===== src/rtl/puf_response_collector.sv =====
// Sequencer for the 64-RO arbiter PUF core: clears, arms and races the core
// once per challenge bit, then assembles the NUM_BITS response word.
module puf_response_collector #(
  parameter int unsigned NUM_BITS       = 64,
  parameter int unsigned STRIDE         = 33,
  parameter int unsigned CLEAR_CYCLES   = 4,
  parameter int unsigned TIMEOUT_CYCLES = 2**24
) (
  input  logic                clock,
  input  logic                reset,
  input  logic                start,
  input  logic [9:0]          seed_challenge,
  input  logic                cnt1_finish,
  input  logic                cnt2_finish,
  input  logic                cnt1_led,
  output logic [9:0]          challenge,
  output logic [63:0]         ro_enable,
  output logic                puf_clear,
  output logic [NUM_BITS-1:0] response,
  output logic                response_valid,
  output logic                busy,
  output logic                timeout_err
);

  localparam int unsigned KW = (NUM_BITS > 1) ? $clog2(NUM_BITS) : 1;
  localparam int unsigned CW = (CLEAR_CYCLES > 1) ? $clog2(CLEAR_CYCLES) : 1;
  localparam int unsigned TW = (TIMEOUT_CYCLES > 1) ? $clog2(TIMEOUT_CYCLES) : 1;

  typedef enum logic [2:0] {
    S_IDLE,
    S_CLEAR,
    S_ARM,
    S_WAIT,
    S_NEXT,
    S_DONE
  } state_t;

  state_t        state;
  logic [KW-1:0] k;
  logic [CW-1:0] clr_cnt;
  logic [TW-1:0] tmo_cnt;

  // Two-flop synchronisers, packed as {led, finish2, finish1}
  logic [2:0] sync_meta;
  logic [2:0] sync_q;
  logic       f1s;
  logic       f2s;
  logic       l1s;

  logic [63:0] arm_mask;
  logic        race_done;
  logic        race_bit;
  logic        tmo_hit;

  always_ff @(posedge clock) begin
    if (reset) begin
      sync_meta <= 3'b000;
      sync_q    <= 3'b000;
    end else begin
      sync_meta <= {cnt1_led, cnt2_finish, cnt1_finish};
      sync_q    <= sync_meta;
    end
  end

  assign f1s = sync_q[0];
  assign f2s = sync_q[1];
  assign l1s = sync_q[2];

  // Counter gate plus one RO from each mux bank; coinciding indices just overlap
  always_comb begin
    arm_mask = 64'd1;
    arm_mask[{1'b0, challenge[4:0]}] = 1'b1;
    arm_mask[{1'b1, challenge[9:5]}] = 1'b1;
  end

  // A simultaneous finish is resolved by the counter-compare LED
  always_comb begin
    race_done = f1s | f2s;
    race_bit  = (f1s & f2s) ? l1s : f1s;
    tmo_hit   = (tmo_cnt == TW'(TIMEOUT_CYCLES - 1));
  end

  always_ff @(posedge clock) begin
    if (reset) begin
      state          <= S_IDLE;
      k              <= '0;
      clr_cnt        <= '0;
      tmo_cnt        <= '0;
      challenge      <= 10'd0;
      ro_enable      <= 64'd0;
      puf_clear      <= 1'b1;
      response       <= '0;
      response_valid <= 1'b0;
      busy           <= 1'b0;
      timeout_err    <= 1'b0;
    end else begin
      response_valid <= 1'b0;
      unique case (state)
        S_IDLE: begin
          puf_clear <= 1'b1;
          ro_enable <= 64'd0;
          if (start) begin
            challenge   <= seed_challenge;
            k           <= '0;
            clr_cnt     <= '0;
            response    <= '0;
            timeout_err <= 1'b0;
            busy        <= 1'b1;
            state       <= S_CLEAR;
          end
        end
        S_CLEAR: begin
          puf_clear <= 1'b1;
          ro_enable <= 64'd0;
          if (clr_cnt == CW'(CLEAR_CYCLES - 1)) begin
            state <= S_ARM;
          end else begin
            clr_cnt <= clr_cnt + CW'(1);
          end
        end
        S_ARM: begin
          puf_clear <= 1'b0;
          ro_enable <= arm_mask;
          tmo_cnt   <= '0;
          state     <= S_WAIT;
        end
        S_WAIT: begin
          if (race_done) begin
            response[k] <= race_bit;
            ro_enable   <= 64'd0;
            state       <= S_NEXT;
          end else if (tmo_hit) begin
            response[k] <= 1'b0;
            timeout_err <= 1'b1;
            ro_enable   <= 64'd0;
            state       <= S_NEXT;
          end else begin
            tmo_cnt <= tmo_cnt + TW'(1);
          end
        end
        S_NEXT: begin
          puf_clear <= 1'b1;
          if (k == KW'(NUM_BITS - 1)) begin
            response_valid <= 1'b1;
            state          <= S_DONE;
          end else begin
            k         <= k + KW'(1);
            challenge <= challenge + 10'(STRIDE);
            clr_cnt   <= '0;
            state     <= S_CLEAR;
          end
        end
        S_DONE: begin
          puf_clear <= 1'b1;
          busy      <= 1'b0;
          state     <= S_IDLE;
        end
        default: begin
          state <= S_IDLE;
        end
      endcase
    end
  end

endmodule


===== config.mk =====
export PLATFORM = asap7
export DESIGN_NAME = puf_response_collector
export DESIGN_NICKNAME = d
export VERILOG_FILES = /design/src/rtl/puf_response_collector.sv
export SDC_FILE = /design/constraint.sdc
export NUM_CORES = 1
export LEC_CHECK = 0
export BUFFER_PORTS_ARGS = -buffer_cell BUFx2_ASAP7_75t_R
export CORE_ASPECT_RATIO = 0.9
export CORE_MARGIN = 1.5
export CORE_UTILIZATION = 40
export CORNER = TC
export CTS_CLUSTER_DIAMETER = 50
export DETAILED_ROUTE_END_ITERATION = 8
export SLEW_MARGIN = 20
export SYNTH_ARGS = -nofsm -noshare
export SYNTH_HDL_FRONTEND = slang
export SYNTH_SLANG_ARGS = --single-unit
export TNS_END_PERCENT = 10

===== constraint.sdc =====
# times in ps, capacitances in fF
create_clock -name clock -period 810 [get_ports clock]
set_input_delay 81 -clock clock [delete_from_list [all_inputs] [get_ports clock]]
set_output_delay 81 -clock clock [all_outputs]
set_load 2 [all_outputs]

Word level (Yosys, flattened, before mapping)
Cells that the tools add are included.
{ "word_totals": {"input_bits": 16, "elab_cells": 109, "register_bits": 183, "output_inout_bits": 142} }
{ "classes": {"n_addsub": 4, "n_mux": 42, "n_lt_le_gt_ge": 6, "n_reduce_logical": 22, "bitwise": 6, "n_eq_ne": 16} }
{ "ops": {"columns": ["operator", "n"], "rows": [
  ["64-bit 2-to-1 mux", 5],
  ["64-bit one-hot mux with 3 select lines", 1],
  ["64-bit one-hot mux with 2 select lines", 1],
  ["64-bit AND", 1],
  ["64-bit bitwise mux", 1],
  ["64-bit NOT", 1],
  ["32-bit by 64-bit OR with 64-bit output", 1],
  ["24-bit 2-to-1 mux", 2],
  ["24-bit one-hot mux with 2 select lines", 1],
  ["24-bit by 1-bit adder with 24-bit output (second input constant)", 1],
  ["24-bit equality test (second input constant)", 1],
  ["10-bit 2-to-1 mux", 2],
  ["10-bit one-hot mux with 2 select lines", 1],
  ["3-bit 2-to-1 mux", 5],
  ["3-bit one-hot mux with 5 select lines", 1],
  ["6-bit by 7-bit < comparator with 1-bit output (second input constant)", 2],
  ["2-bit inequality test (second input constant)", 7],
  ["6-bit by 1-bit >= comparator with 1-bit output (second input constant)", 2],
  ["6-bit 2-to-1 mux", 2],
  ["6-bit one-hot mux with 2 select lines", 1],
  ["3-bit AND reduction", 4],
  ["10-bit by 6-bit adder with 10-bit output (second input constant)", 1],
  ["1-bit demux with 5-bit select", 2],
  ["2-bit nonzero test", 5],
  ["25 further kinds", 45]
]} }

Longest topological paths before layout
{ "logic_depth": {"word_depth": 9, "ltp_mapped": 8, "depth_no_buf": 5} }

Worst setup path after synthesis
Ideal clock, no wire load.
{ "synth_path": {"kind": "flip-flop to flip-flop", "start": "register tmo_cnt[4]", "end": "register tmo_cnt[13]", "slack_ps": 504.9, "stages_incl_launch_ff": 7, "arrival_ps": 287.5, "required_ps": 792.4, "period_less_slack_ps": 305.1, "path_cell_list": "DFFHQNx1 OR4x2 OR4x2 OAI21x1 BUFx6f AO211x2 OA221x2"} }
{ "synth_between": {"elab_chain_len": 4, "word_cells_on_any_way": 7, "classes_between": "add/sub: 1; eq/ne: 2; mux: 3; reduce/logical: 1"} }
{ "synth_lines": {"columns": ["element", "line_no", "text"], "rows": [
  ["from (decl)", "41", "logic [TW-1:0] tmo_cnt;"],
  ["from (signal assigned)", "138", "tmo_cnt <= tmo_cnt + TW'(1);"],
  ["24-bit by 1-bit adder with 24-bit output", "138", null],
  ["24-bit 2-to-1 mux", "132", "end else if (tmo_hit) begin"],
  ["24-bit 2-to-1 mux", "128", "if (race_done) begin"],
  ["24-bit one-hot mux with 2 select lines", "98", "unique case (state)"]
]} }
Parallel ways exist; a longest one is shown, timed or not. The select of a mux whose other input is x is not followed.
A chain may end at the register's enable or synchronous reset.

Worst setup path after layout
{ "layout_path": {"start": "register tmo_cnt[4]", "end": "register ro_enable[2]"} }
{ "layout_between": {"elab_chain_len": 3} }
{ "layout_lines": {"columns": ["element", "line_no", "text"], "rows": [
  ["24-bit equality test", "80", "tmo_hit = (tmo_cnt == TW'(TIMEOUT_CYCLES - 1));"],
  ["3-bit inequality test (no source line)", null, null],
  ["2-bit AND reduction (no source line)", null, null],
  ["to (signal assigned)", "123", "ro_enable <= arm_mask;"],
  ["to (decl)", "17", "output logic [63:0] ro_enable,"]
]} }
Every way passes these cells.

==> flow_metrics.tcl <==
set metrics [dict create \
    hold-worst-slack_ps 10.2 \
    drt_iter0_markers 294 \
    setup_violations 0 \
    vias 11754 \
    final_common_cell "DFFHQNx1" \
    areaGrowthSynthToFinish_pct 8.76 \
    initial_core_util_pct 40.6 \
    clk_latency_ps 90 \
    placed_area_um2 165 \
    worstPathRequired_ps 892 \
    fin_nets 1351 \
    pwr-share-clk_pct 40.6 \
    cts_tree "built" \
    slew_headroom_pct 25.7 \
    grt_pass1_wl_mm 5.68 \
    nFillCells 1930 \
    cts_resized 0 \
    rsz0062_at_grt "false" \
    p_per_area_mw_per_mm2 3480 \
    synth_nets 1283 \
    chipHeight_um 21.9 \
    sequentialPowerShare_pct 46.5 \
    worst_slack_ps 323 \
    pwr-share-comb_pct 12.9 \
    fin_skew_ps 6.92 \
    holdBufCountCts 0 \
    peakVddDrop_v 0.00166 \
    clock_path_buffers 2 \
    hold_viol_final 0 \
    grtUsageTotal_pct 8.29 \
    power.leakage_nw 155 \
    slowest_delay_ps 103 \
    worstSetupPathType "reg -> reg" \
    run_status "finished clean" \
    start_kind "flip-flop" \
    crit_path_end_kind "flip-flop" \
    routed_via_density 7.92 \
    cts_root_buf "BUFx4" \
    postRouteAntennaNets 0 \
    clock_sinks 183 \
    overflow 0 \
    drive_gt1_share_pct 31.0 \
    ys_ff_latch 183 \
    wirelength_mm 3.66 \
    slowest_stage "NAND2x2" \
    fin_crit_ps 487 \
    die_area_um2 523 \
    rr_worst_depth 5 \
    p_switching_mw 0.172 \
    pin_count 158 \
    arrival_ps 569 \
    ys_seq_area_share_pct 33.8 \
    gp_congestion 0.555 \
    hpwl_mm 2.41 \
    yosys_warnings 1 \
    grt_max_degree 86 \
    drt-pass1-iter-count 4 \
    internal_power_mw 0.427 \
    max_freq_ghz 2.05 \
    synth_ff_type "DFFHQNx1" \
    final.setup.tns_ps 0 \
    die_x_um 24.0 \
    stdcell_count 1485 \
    row_count 69 \
    io_buffers 157 \
    synth_cell_types 38 \
    postCtsSetupBuffers 0 \
    drc_errors 0 \
    grt_pass1_vias 10420 \
    fin_area_um2 172 \
    synth_area_per_cell_um2 0.125 \
    htreeDepth 4 \
    worstPathMaxFanout 63 \
    dp_slack_ps 339 \
    wl_per_cell_um 2.47 \
    synthArstFlopShare_pct 0 \
    path_cells "OR4x2 -> OR4x2 -> OAI21x1 -> NAND2x2 -> AO33x2" \
    sw_frac_of_total_pct 28.6 \
    max_cap_violations 0 \
    crit_top_cell "OR4x2" \
    clk_pin_slew_ps 20 \
    final_cell_mix "DFFHQNx1 (183), INVx1 (171), BUFx2 (156), AO21x1 (153), AOI211x1 (126)" \
    hold_class "in -> reg" \
    worst_pin_slew_ps 238 \
    n_antenna_cell 0 \
    syn-cell-area_um2 158 \
    min_path_cells 2 \
    period_share_pct 60.1 \
    slew_viol_final 0 \
    numCtsBuffers 17 \
    netlist_instances 1267 \
    core_um2 389 \
    dp_cells 1454 \
]
cell type report:
class	count	area, µm²	area share, %
multi-input cells	797	87.8	51.1
well taps	138	4.02	2.34
repair buffers	164	12.2	7.09
flip-flops and latches	183	53.4	31.1
clock inverters	11	2.62	1.53
clock buffers	20	4.36	2.54
inverters	172	7.54	4.39
stage by stage:
| stage | util (%) | power, mW |
|---|---|---|
| 2_1_floorplan | - | 0.360 |
| 3_3_place_gp | 42.3 | 0.365 |
| 3_5_place_dp | 42.3 | 0.366 |
| 4_1_cts | 44.1 | 0.602 |
| 5_1_grt | 44.1 | 0.613 |
| 6_report | 44.1 | 0.599 |
layer usage:
metal  global-route usage [%]  wire (µm)  part of all wire [%]  vias to the layer above
M1                          -          -                     -                     4651
M2                       19.8       1510                    41                     6374
M3                       15.4       1680                    46                      660
M4                       3.83        420                    11                       69
M5                       1.53         57                   1.6                        0
M6                          0          0                     0                        0
M7                          0          0                     0                        -
cell usage after synthesis (2+ instances only):
cell type | count | area share, %
DFFHQNx1 | 183 | 34
INVx1 | 171 | 4.7
AO21x1 | 153 | 8.5
AOI211x1 | 126 | 14
AND3x1 | 107 | 5.9
BUFx2 | 98 | 4.5
OA21x2 | 84 | 5.4
AND2x2 | 83 | 4.6
AO32x1 | 65 | 4.8
NOR2x1 | 25 | 1.4
OR3x1 | 25 | 1.4
OA211x2 | 17 | 1.3
NAND2x1 | 16 | 0.89
OR2x2 | 15 | 0.83
OAI21x1 | 14 | 1.0
AOI21x1 | 13 | 0.96
OR4x1 | 12 | 0.78
AND4x1 | 8 | 0.52
BUFx6f | 8 | 0.74
BUFx3 | 7 | 0.39
OR4x2 | 7 | 0.52
NOR3x1 | 5 | 0.51
AO33x2 | 4 | 0.37
AO31x2 | 3 | 0.44
OR5x1 | 3 | 0.22
AO211x2 | 2 | 0.30
AOI22x1 | 2 | 0.18
sequential cells by signal, summed over array words and instances, names as in the netlist, 2 cells and up:
name / flops
sync_q: 3
clr_cnt: 2
state: 3
k: 6
response: 64
tmo_cnt: 24
challenge: 10
sync_meta: 3
ro_enable: 64
worst max-delay path: cells and delay by family, from the launching register on:
| family | cells | cell delay [ps] |
|---|---|---|
| and+or+nand+nor | 3 | 226 |
| AOI/OAI and AO/OA | 2 | 163 |
| DFF | 1 | 68 |
power groups by stage:
stage / Combinational, mW / Clock [mW] / Sequential, mW
2_1_floorplan: 0.0743 / 0 / 0.285
3_3_place_gp: 0.0767 / 0 / 0.289
3_5_place_dp: 0.0770 / 0 / 0.289
4_1_cts: 0.0772 / 0.246 / 0.279
5_1_grt: 0.0812 / 0.254 / 0.278
6_report: 0.0771 / 0.243 / 0.279
final timing paths:
kind                                      to  slack, ps          from
worst max-delay path            ro_enable[2]        323    tmo_cnt[4]
worst min-delay path            sync_meta[0]         10   cnt1_finish
worst max register to register  ro_enable[2]        323    tmo_cnt[4]
worst min register to register     sync_q[0]         48  sync_meta[0]
logic make-up (layout without fill, tap and decap cells):
family                 Yosys count  count (layout)  share of synthesized area (%)
AO/OA/AOI/OAI                  486             486                           37.6
AND/OR/NAND/NOR                311             311                           17.9
buffers and inverters          287             367                           10.7
flip-flops                     183             183                           33.8
Power figures use the tool's default switching activity.
